<file path="src/rtl/config_shift_controller_pkg.sv">
// Shared fabric configuration package: controller state encoding and default
// chain / host-word dimensions.
package config_shift_controller_pkg;

   localparam int DEF_CHAIN_LEN = 256;
   localparam int DEF_WORD      = 32;

   typedef enum logic [2:0] {
      ST_IDLE   = 3'd0,
      ST_LOAD   = 3'd1,
      ST_SHIFT  = 3'd2,
      ST_COMMIT = 3'd3,
      ST_FINISH = 3'd4
   } state_e;

endpackage

</file>
<file path="src/rtl/config_shift_controller_if.sv">
// Host bitstream handshake plus the chain-side control outputs of the
// configuration shift controller.
interface config_shift_controller_if
   import config_shift_controller_pkg::*;
#(
   parameter int WORD = DEF_WORD
);

   logic            start;
   logic [WORD-1:0] wdata;
   logic            wvalid;
   logic            wready;
   logic            cfg_cen;
   logic            cfg_shift;
   logic            cfg_set;
   logic            busy;
   logic            done;

   modport master (
      output start, wdata, wvalid,
      input  wready, cfg_cen, cfg_shift, cfg_set, busy, done
   );

   modport slave (
      input  start, wdata, wvalid,
      output wready, cfg_cen, cfg_shift, cfg_set, busy, done
   );

endinterface

</file>
<file path="src/rtl/config_word_serializer.sv">
// Holds one host word and presents it LSB first, one bit per shift request,
// tracking how many bits of the word remain.
module config_word_serializer
   import config_shift_controller_pkg::*;
#(
   parameter int WORD = DEF_WORD
) (
   input  logic            clk,
   input  logic            rst,
   input  logic            load,
   input  logic            shift,
   input  logic [WORD-1:0] din,
   output logic            bit_out,
   output logic            last,
   output logic            empty
);

   localparam int CNT_W = $clog2(WORD + 1);

   logic [WORD-1:0]  hold;
   logic [CNT_W-1:0] cnt;

   // The counter saturates at zero so a stray shift can never wrap it.
   always_ff @(posedge clk or negedge rst) begin
      if (!rst) begin
         hold <= '0;
         cnt  <= '0;
      end else if (load) begin
         hold <= din;
         cnt  <= CNT_W'(WORD);
      end else if (shift && (cnt != '0)) begin
         hold <= hold >> 1;
         cnt  <= cnt - CNT_W'(1);
      end
   end

   assign bit_out = hold[0];
   assign last    = (cnt == CNT_W'(1));
   assign empty   = (cnt == '0);

endmodule

</file>
<file path="src/rtl/config_shift_controller.sv">
// Streams host bitstream words serially into a configuration shift chain,
// then pulses the chain commit and reports completion.
module config_shift_controller
   import config_shift_controller_pkg::*;
#(
   parameter int CHAIN_LEN = DEF_CHAIN_LEN,
   parameter int WORD      = DEF_WORD
) (
   input  logic                      clk,
   input  logic                      rst,
   config_shift_controller_if.slave  bus
);

   localparam int                BIT_W    = $clog2(CHAIN_LEN + 1);
   localparam logic [BIT_W-1:0]  LAST_BIT = BIT_W'(CHAIN_LEN - 1);

   state_e           state;
   state_e           state_nxt;
   logic [BIT_W-1:0] bit_cnt;

   logic ser_load;
   logic ser_shift;
   logic ser_bit;
   logic ser_last;
   logic ser_empty;

   logic wready;
   logic cfg_cen;
   logic cfg_shift;
   logic cfg_set;
   logic busy;
   logic done;

   config_word_serializer #(
      .WORD (WORD)
   ) u_serializer (
      .clk     (clk),
      .rst     (rst),
      .load    (ser_load),
      .shift   (ser_shift),
      .din     (bus.wdata),
      .bit_out (ser_bit),
      .last    (ser_last),
      .empty   (ser_empty)
   );

   always_ff @(posedge clk or negedge rst) begin
      if (!rst) begin
         state <= ST_IDLE;
      end else begin
         state <= state_nxt;
      end
   end

   always_ff @(posedge clk or negedge rst) begin
      if (!rst) begin
         bit_cnt <= '0;
      end else if ((state == ST_IDLE) && bus.start) begin
         bit_cnt <= '0;
      end else if (state == ST_SHIFT) begin
         bit_cnt <= bit_cnt + BIT_W'(1);
      end
   end

   always_comb begin
      state_nxt = state;
      ser_load  = 1'b0;
      ser_shift = 1'b0;
      wready    = 1'b0;
      cfg_cen   = 1'b0;
      cfg_shift = 1'b0;
      cfg_set   = 1'b0;
      busy      = 1'b1;
      done      = 1'b0;
      case (state)
         ST_IDLE: begin
            busy = 1'b0;
            if (bus.start) state_nxt = ST_LOAD;
         end
         ST_LOAD: begin
            wready = 1'b1;
            if (bus.wvalid) begin
               ser_load  = 1'b1;
               state_nxt = ST_SHIFT;
            end
         end
         ST_SHIFT: begin
            cfg_cen   = 1'b1;
            cfg_shift = ser_bit;
            ser_shift = 1'b1;
            // Chain-full wins over word-empty, which drops the unused top of a partial last word.
            if (bit_cnt == LAST_BIT) begin
               state_nxt = ST_COMMIT;
            end else if (ser_last || ser_empty) begin
               state_nxt = ST_LOAD;
            end
         end
         ST_COMMIT: begin
            cfg_cen   = 1'b1;
            cfg_set   = 1'b1;
            state_nxt = ST_FINISH;
         end
         ST_FINISH: begin
            done      = 1'b1;
            state_nxt = ST_IDLE;
         end
         default: begin
            busy      = 1'b0;
            state_nxt = ST_IDLE;
         end
      endcase
   end

   assign bus.wready    = wready;
   assign bus.cfg_cen   = cfg_cen;
   assign bus.cfg_shift = cfg_shift;
   assign bus.cfg_set   = cfg_set;
   assign bus.busy      = busy;
   assign bus.done      = done;

endmodule

</file>
<file path="src/flat_wrapper.sv">
// flat-port wrapper written by rule: the top's interface ports become plain ports
module config_shift_controller_flat import config_shift_controller_pkg::*;
#(
   parameter int CHAIN_LEN = DEF_CHAIN_LEN,
   parameter int WORD      = DEF_WORD
)
  (clk, rst, bus_start, bus_wdata, bus_wvalid, bus_wready, bus_cfg_cen, bus_cfg_shift, bus_cfg_set, bus_busy, bus_done);
  config_shift_controller_if #(.WORD(WORD)) bus_i ();
  input  logic clk;
  input  logic rst;
  input wire logic [$bits(bus_i.start)-1:0] bus_start;
  input wire logic [$bits(bus_i.wdata)-1:0] bus_wdata;
  input wire logic [$bits(bus_i.wvalid)-1:0] bus_wvalid;
  output wire logic [$bits(bus_i.wready)-1:0] bus_wready;
  output wire logic [$bits(bus_i.cfg_cen)-1:0] bus_cfg_cen;
  output wire logic [$bits(bus_i.cfg_shift)-1:0] bus_cfg_shift;
  output wire logic [$bits(bus_i.cfg_set)-1:0] bus_cfg_set;
  output wire logic [$bits(bus_i.busy)-1:0] bus_busy;
  output wire logic [$bits(bus_i.done)-1:0] bus_done;
  assign bus_i.start = bus_start;
  assign bus_i.wdata = bus_wdata;
  assign bus_i.wvalid = bus_wvalid;
  assign bus_wready = bus_i.wready;
  assign bus_cfg_cen = bus_i.cfg_cen;
  assign bus_cfg_shift = bus_i.cfg_shift;
  assign bus_cfg_set = bus_i.cfg_set;
  assign bus_busy = bus_i.busy;
  assign bus_done = bus_i.done;
  config_shift_controller #(.CHAIN_LEN(CHAIN_LEN), .WORD(WORD)) u_core (.clk(clk), .rst(rst), .bus(bus_i));
endmodule
</file>
<file path="config.mk">
export PLATFORM = asap7
export DESIGN_NAME = config_shift_controller_flat
export DESIGN_NICKNAME = d
export VERILOG_FILES = /design/src/rtl/config_shift_controller_pkg.sv /design/src/rtl/config_shift_controller_if.sv /design/src/rtl/config_word_serializer.sv /design/src/rtl/config_shift_controller.sv /design/src/flat_wrapper.sv
export SDC_FILE = /design/constraint.sdc
export NUM_CORES = 1
export LEC_CHECK = 0
export BUFFER_PORTS_ARGS = -buffer_cell BUFx4_ASAP7_75t_R
export CAP_MARGIN = 20
export CORE_UTILIZATION = 40
export CORNER = TC
export CTS_CLUSTER_SIZE = 12
export DETAILED_ROUTE_END_ITERATION = 8
export HOLD_SLACK_MARGIN = 3.0
export PLACE_DENSITY = 0.6
export SLEW_MARGIN = 15
export SYNTH_ARGS = -nofsm -noshare
export SYNTH_HDL_FRONTEND = slang
export SYNTH_SLANG_ARGS = --single-unit
</file>
<file path="constraint.sdc">
# times in ps, capacitances in fF
create_clock -name clk -period 530 [get_ports clk]
set_input_delay 26.5 -clock clk [delete_from_list [all_inputs] [get_ports clk]]
set_output_delay 26.5 -clock clk [all_outputs]
set_load 5 [all_outputs]
</file>
# Yosys cells after proc, flatten, opt, wreduce, memory -nomap -nowiden
# Index checks and enable logic that the tools add are counted.
[totals]
register_bits = 50
inputBits = 36
[classes]
addsub = 2
n_eq_ne = 9
muxes = 20
n_reduce_logical = 11
[op_table]
columns = ["op", "n"]
rows = [
  ["32-bit two-way mux", 2],
  ["9-bit two-way mux", 2],
  ["3-bit two-way mux", 4],
  ["6-bit two-way mux", 2],
  ["3-bit one-hot mux with 4 select lines", 1],
  ["9-bit by 1-bit adder with 9-bit output (second input constant)", 1],
  ["9-bit by 8-bit equality test with 1-bit output (second input constant)", 1],
  ["1-bit two-way mux", 9],
  ["3-bit by 2-bit equality test with 1-bit output (second input constant)", 2],
  ["6-bit by 1-bit equality test with 1-bit output (second input constant)", 1],
  ["6-bit logical NOT", 1],
  ["6-bit nonzero test", 1],
  ["6-bit by 1-bit subtractor with 6-bit output (second input constant)", 1],
  ["2-bit != test (second input constant)", 2],
  ["2-bit nonzero test", 2],
  ["4-bit OR reduction", 1],
  ["3-bit by 1-bit equality test with 1-bit output (second input constant)", 1],
  ["3-bit equality test (second input constant)", 1],
  ["3-bit logical NOT", 1],
  ["3-bit != test (second input constant)", 1],
  ["3-bit AND reduction", 1],
  ["1-bit logical AND", 2],
  ["2-bit OR reduction", 1],
  ["1-bit logical OR", 1],
]

# Longest topological paths before layout
# Gate-level depths: netlist (run 1).
[logic_depth]
word_depth = 5
depth_mapped = 8
mapped_depth_nobuf = 4

# Hierarchy
# Synthesis (run 1) repeated with hierarchy kept, for this count alone.
[unflattened]
cells_unflattened = 247
hier_area_um2 = 40.591
[by_module_without_submodules]
columns = ["mod", "instances", "cells_per_inst", "area_per_inst_um2", "seq_area_each_um2"]
rows = [
  ["config_word_serializer", 1, 179, 30.764, 14.405],
  ["config_shift_controller", 1, 68, 9.827, 4.549],
]

# Worst setup path before layout (run 1)
# OpenSTA, ideal clock, no wires.
[synth_timing]
path_type = "reg2reg"
startpoint = "register u_core.state[1]"
endpoint = "register u_core.u_serializer.cnt[4]"
setup_time_ps = 18.9
arrival_time_ps = 236.1
slack_ps = 275.0
stages_incl_launch_ff = 6
n_path_buf = 1
cell_sequence = "DFFASRHQNx1 -> INVx1 -> AND3x1 -> BUFx2 -> AND4x1 -> OA21x2"
[synth_between]
elab_chain_cells = 4
word_cells_on_any_way = 7
cone_classes = "2 x eq/ne; 3 x mux; 2 x reduce/logical"
[synth_rtl]
columns = ["element", "line_no", "rtl"]
rows = [
  ["start: declaration", "config_shift_controller.sv:17", "state_e state;"],
  ["start signal: assignment", "config_shift_controller.sv:51", "state <= state_nxt;"],
  ["3-bit by 2-bit equality test with 1-bit output", "config_shift_controller.sv:75", "case (state)"],
  ["1-bit two-way mux", "config_shift_controller.sv:75", ""],
  ["1-bit logical AND", "config_word_serializer.sv:31", "end else if (shift && (cnt != '0)) begin"],
  ["2-bit nonzero test (no line)", "--", ""],
  ["end signal: assignment", "config_word_serializer.sv:30", "cnt <= CNT_W'(WORD);"],
  ["end signal: assignment", "config_word_serializer.sv:33", "cnt <= cnt - CNT_W'(1);"],
  ["end: declaration", "config_word_serializer.sv:21", "logic [CNT_W-1:0] cnt;"],
]
# Several ways; a longest one is shown, not always the timed one.
# A chain may end at the register's enable or synchronous reset.

# Worst setup path in the final report (run 1)
[layout_timing]
startpoint = "register u_core.state[1]"
endpoint = "register u_core.u_serializer.hold[12]"
[layout_between]
elab_chain_cells = 4
word_cells_on_any_way = 7
cone_classes = "2 x eq/ne; 3 x mux; 2 x reduce/logical"
[layout_rtl]
columns = ["element", "line_no", "rtl"]
rows = [
  ["3-bit by 2-bit equality test with 1-bit output", "config_shift_controller.sv:75", ""],
  ["1-bit two-way mux", "config_shift_controller.sv:75", ""],
  ["1-bit logical AND", "config_word_serializer.sv:31", ""],
  ["2-bit nonzero test (no line)", "--", ""],
  ["end signal: assignment", "config_word_serializer.sv:29", "hold <= din;"],
  ["end signal: assignment", "config_word_serializer.sv:32", "hold <= hold >> 1;"],
  ["end: declaration", "config_word_serializer.sv:20", "logic [WORD-1:0] hold;"],
]
# Several ways; a longest one is shown, not always the timed one.

==> results of run 1 <==
==> registers in the layout, indices dropped and copies added, names as in the netlist <==
| signal | cells |
|---|---|
| u_core.u_serializer.hold | 32 |
| u_core.bit_cnt | 9 |
| u_core.u_serializer.cnt | 6 |
| u_core.state | 3 |
==> synthesized netlist by cell type, drive strengths merged <==
| cell type | count |
|---|---|
| AND5 | 4 |
| XOR2 | 1 |
| AND2 | 7 |
| INV | 44 |
| OAI21 | 8 |
| AND3 | 12 |
| AOI211 | 4 |
| DFFASRHQN | 50 |
| OR5 | 1 |
| NOR2 | 7 |
| AOI21 | 4 |
| AND4 | 3 |
| AO21 | 31 |
| OR2 | 2 |
| AO32 | 30 |
| OA211 | 8 |
| OA21 | 3 |
| OR4 | 1 |
| OR3 | 7 |
| BUF | 18 |
| NAND2 | 4 |
| TIEHI | 1 |
| XNOR2 | 3 |
==> per-layer routing <==
metal | vias to the layer above | GRT usage [%] | routed length [um]
M2 | 1562 | 15.17 | 292
M3 | 158 | 13.27 | 350
M4 | 23 | 1.940 | 62
M1 | 1081 | - | -
M6 | 0 | 0 | 0
M5 | 0 | 1.613 | 21
M7 | - | 0 | 0
==> repair_timing <==
item	4_1_cts	5_1_grt
gates resized for setup	0	0
hold buffers	34	3
hold endpoints to repair	79	3
==> worst max path at each step <==
stage                              endpoint            start  slack [ps]
2_1_floorplan    u_core.u_serializer.cnt[4]  u_core.state[1]         275
3_3_place_gp    u_core.u_serializer.hold[6]  u_core.state[1]         191
3_5_place_dp   u_core.u_serializer.hold[28]  u_core.state[1]         195
4_1_cts        u_core.u_serializer.hold[12]  u_core.state[1]         186
5_1_grt         u_core.u_serializer.hold[2]  u_core.state[1]         172
6_report       u_core.u_serializer.hold[12]  u_core.state[1]         185
==> cells by family (layout without fill, tap and decap cells) <==
logic type | count (synthesis) | after routing | share of synthesized area (%)
simple gates | 48 | 48 | 12.42
buf+inv | 62 | 131 | 9.954
flops | 50 | 50 | 50.15
compound gates | 88 | 88 | 25.66
xor+xnor | 4 | 4 | 1.698
other cells | 1 | 50 | 0.1157
==> tightest hold or removal path, stage by stage <==
cell and delay, ps:
BUFx2 13, BUFx4 23, OR3x1 17, OAI21x1 8
==> power breakdown <==
| part | leakage, nW | total [mW] | internal (mW) | switching (mW) |
|---|---|---|---|---|
| Combinational | 22.6 | 0.235 | 0.115 | 0.120 |
| Clock | 0.878 | 0.0578 | 0.0198 | 0.0380 |
| Sequential | 8.22 | 0.195 | 0.164 | 0.0311 |
| Total | 31.7 | 0.488 | 0.299 | 0.189 |
==> stage by stage <==
step | setup WS, ps | utilization [%] | hold WS, ps
after global routing | 172.0 | 52.45 | 4.596
after global placement | 191.4 | 48.67 | 55.45
after floorplan | 275.0 | - | 5.337
final | 184.6 | 52.45 | 7.126
after CTS | 185.8 | 52.21 | 3.121
after detailed placement | 194.5 | 48.67 | 55.78
==> final cells by class <==
| class | instances | area (sq um) |
|---|---|---|
| fillers | 495 | 43.43 |
| repair buffers | 79 | 6.969 |
| inverters | 44 | 1.968 |
| clock buffers | 6 | 0.5686 |
| flip-flops and latches | 50 | 18.95 |
| multi-input cells | 140 | 15.03 |
| well taps | 70 | 2.041 |
| tie cells | 50 | 2.187 |
| clock inverters | 2 | 0.1895 |
==> metrics, run 1 <==
IO Count 42; Placed Cells 396; r2r startpoint u_core.state[1]; TNS Setup 0 ps; CP startpoint kind flop; CTS tree built; critical path depth 5; worst skew pair latency 59 ps; Worst Tran Pin Value 222.0 ps; Cell Chain, Critical Path INVx1 > AND3x1 > BUFx3 > AO32x1 > AO21x2; proportion of layout cells with a drive suffix above 1 33.69%; routed len/inst 1.651 um; Die W 11.72 um; row count 35; post-synthesis sequential area ratio 50.15%; Final Instance Area 47.91 sq um; largest net degree at the start of global routing 37; Hold Fails Final Rpt 0; Critical Path End Type flop; Mapped Avg Cell Area 0.1494 sq um; CP max stage delay 94 ps; Distinct cells, synth 31; reg2reg end u_core.u_serializer.hold[12]; Tmin final 345.4 ps; total grt overflow 0; via/cell ratio 6.404; area of placed instances 44.45 sq um; Max-slew headroom 30.63%; Core ar. 91.34 sq um; Arr. time, crit path 388 ps; hold depth 4; Clock Sinks 50; post-synthesis register bit count 50; family with the most delay on the worst path simple AND/OR/NAND/NOR gates; Min-Delay Endpoint u_core.state[0]; via count of the first global-routing pass 2659; Ys Warns 1; commonest non-fill, non-tap cells in the layout DFFASRHQNx1 (50), TIEHIx1 (50), INVx1 (42), BUFx2 (42), BUFx4 (41); Worst R2R Setup Slack 185 ps; # diodes 0; die area 137.4 sq um; Num CTS Buffers 5; status completed; Area contributors post-synth DFFASRHQNx1 (50%), AO32x1 (9.3%), AO21x1 (4.9%); hold crit path type input pin to flop; Max IR drop VDD 2.497 mV; H-Tree Depth 2; RePlAce Congestion 0.5157; DRT Pass-1 Iters 4; Syn-to-layout area delta 26.78%; Clock Skew 6.897 ps; final wirelength 728 um; leakage power 31.69 nW; max-cap violation count 0; critical path fanouts, max 23; Critical Path RT 573 ps; CP max stage cell AND3x1; initial core utilization 41.37%; via count 2824; Mapped Area 37.79 sq um; Finished Layout Cells 441; crit path kind flop to flop; Yosys top cell by area DFFASRHQNx1; initial DRC count 89; Yosys top cell area share 50.15%; CTS root buffer BUFx2; PortBufs 41; Setup Buffers After CTS 0; fin crit share 65.18%; DP Wirelength 461.7 um; clock-pin slew on the worst setup and hold paths 47 ps; Max clock buf depth 2; CP Buf/Inv Count 2; worst-case reg-to-reg path depth 5; first-pass GRT wire length 1200 um; GRT Total Usage 6.558%; final slew viol count 0; Pwr Total 487.7 uW; Die Ht 11.72 um; DRT antenna net count 0; Pwr Density 10180 nW/um^2; # setup viols final 0; final net count 406; fmax 2895 MHz; Synth Instances 253; RSZ-0062 raised after global routing false; Hold Startpoint bus_wvalid; DRC 0
Note: power is estimated with default switching activity, not from simulation.
==> run 2: changes to the inputs <==
==> constraint.sdc (replaced) <==
# times in ps, capacitances in fF
create_clock -name clk -period 350 [get_ports clk]
set_input_delay 17.5 -clock clk [delete_from_list [all_inputs] [get_ports clk]]
set_output_delay 17.5 -clock clk [all_outputs]
set_load 5 [all_outputs]
==> metrics, run 2 (synthesis gave the netlist of run 1 again) <==
Syn-to-layout area delta 27.89%; final wirelength 728 um (unchanged); Hold Fails Final Rpt 0 (unchanged); Largest regs u_core.u_serializer.hold (32), u_core.bit_cnt (9), u_core.u_serializer.cnt (6); proportion of layout cells with a drive suffix above 1 34.92% (+1.2 points); routed len/inst 1.625 um (-1.6%); Setup Buffers After CTS 0 (unchanged); # setup viols final 0 (unchanged); Core ar. 91.34 sq um (unchanged); filler cell count 489 (-1.2%); hold_buf cts 41 (+21%); Max clock buf depth 2 (unchanged); DRT antenna net count 0 (unchanged); via/cell ratio 6.263 (-2.2%); crit path kind flop to primary output; first-pass GRT wire length 1258 um (+4.8%); GRT Total Usage 6.806% (+0.25 points); via count of the first global-routing pass 2836 (+6.7%); DRC 0 (unchanged); initial core utilization 41.37% (unchanged); RePlAce Congestion 0.5136 (-0.41%); routed wl M4 71 um (+15%); DP Wirelength 485.4 um (+5.1%); Clock Sinks 50 (unchanged); CP startpoint kind flop; total grt overflow 0 (unchanged); max-cap violation count 0 (unchanged); CTS root buffer BUFx2; largest net degree at the start of global routing 51 (+38%); fin crit share 88.24%; DRT Pass-1 Iters 4 (unchanged); status completed; Biggest register u_core.u_serializer.hold; final slew viol count 0 (unchanged); Max-slew headroom 31.88% (+1.2 points); hold depth 4 (unchanged); CTS tree built; Tmin final 308.8 ps; H-Tree Depth 2 (unchanged); PostCTS Resize Cnt 0 (unchanged); Die Ht 11.72 um (unchanged); PortBufs 41 (unchanged); M3 wire len 360 um (+2.9%); Pwr Total 730.0 uW (+50%); leakage power 32.27 nW (+1.8%); Pwr Density 15100 nW/um^2 (+48%); fmax 3238 MHz; Clock Skew 7.468 ps (+0.5712 ps); Critical Path RT 333 ps (-240 ps); commonest non-fill, non-tap cells in the layout DFFASRHQNx1 (50), TIEHIx1 (50), BUFx2 (46), INVx1 (42), BUFx4 (41); RSZ-0062 raised after global routing false; via count 2806 (-0.64%); Die W 11.72 um (unchanged); max reg flops 32 (unchanged); initial DRC count 90 (+1.1%); critical path fanouts, max 9 (-61%); worst-case reg-to-reg path depth 4 (-1); row count 35 (unchanged); IO Count 42 (unchanged); hold crit path type input pin to flop; TNS Setup 0 ps (unchanged); Worst Tran Pin Value 218.0 ps (-3.985 ps); Critical Path End Type primary output; worst skew pair latency 58 ps (about the same); final net count 414 (+2.0%); Max IR drop VDD 4.629 mV (+85%); die area 137.4 sq um (unchanged); Num CTS Buffers 5 (unchanged); WL M2 281 um (-3.8%); clock-pin slew on the worst setup and hold paths 46 ps (about the same); # diodes 0 (unchanged); Arr. time, crit path 291 ps (-97 ps)
[run 2: cell count changes in the layout (fill, tap and decap cells not counted), sizes merged]
cell  before  now
BUF       85   92
[run 2: path summary, 6_finish.rpt]
check                                             start                            to  slack [ps]
hold reg to reg            u_core.u_serializer.hold[21]  u_core.u_serializer.hold[21]          57
setup / recovery                        u_core.state[0]                 bus_cfg_shift          41
min in group asynchronous                           rst  u_core.u_serializer.hold[18]          33
setup reg to reg                        u_core.state[1]    u_core.u_serializer.cnt[3]          57
max in group asynchronous                           rst             u_core.bit_cnt[2]         270
hold / removal                                bus_start               u_core.state[0]           9
[run 2: worst max-delay path: stages, from the launching register on]
cell and delay [ps]:
DFFASRHQNx1 95, INVx2 24, OR3x1 37, BUFx3 30, NOR2x1 14, BUFx4 31
[run 2: final cells by class]
| class | count | area, sq um | share of cell area, % |
|---|---|---|---|
| clock inverter | 2 | 0.1750 | 0.3620 |
| clock buffer | 5 | 0.3645 | 0.7541 |
| timing repair buffer | 87 | 7.611 | 15.75 |
| sequential | 50 | 18.95 | 39.22 |
| multi-input combinational | 140 | 15.03 | 31.10 |
| tap | 70 | 2.041 | 4.223 |
| inverter | 44 | 1.968 | 4.072 |
| tie | 50 | 2.187 | 4.525 |
[run 2: power by group]
group          switching (mW)  leakage, nW  total (mW)  internal, mW
clock network          0.0548        0.546      0.0724        0.0176
logic                   0.185         23.5       0.364         0.179
registers              0.0452         8.22       0.293         0.248
total                   0.285         32.3       0.730         0.445
[run 2: through the flow]
stage                     util [%]  cells  hold slack [ps]  worst slack (ps)  cell area [sq um]
after floorplan                  -    302           -3.663             94.97              39.93
after global placement       49.05    400            46.62             60.09              44.80
after detailed placement     49.05    400            46.74             57.05              44.80
after CTS                    52.91    448            7.900             40.46              48.33
after global routing         52.91    448            6.469             27.38              48.33
final                        52.91    448            8.549             41.17              48.33
[run 2: metal layers]
metal  share of wire [%]  GRT usage, %  vias up
M1                     -             -     1096
M2                    39         15.52     1543
M3                    49         14.02      148
M4                   9.8         2.205       19
M5                   2.1         1.400        0
M6                     0             0        0
M7                     0             0        -
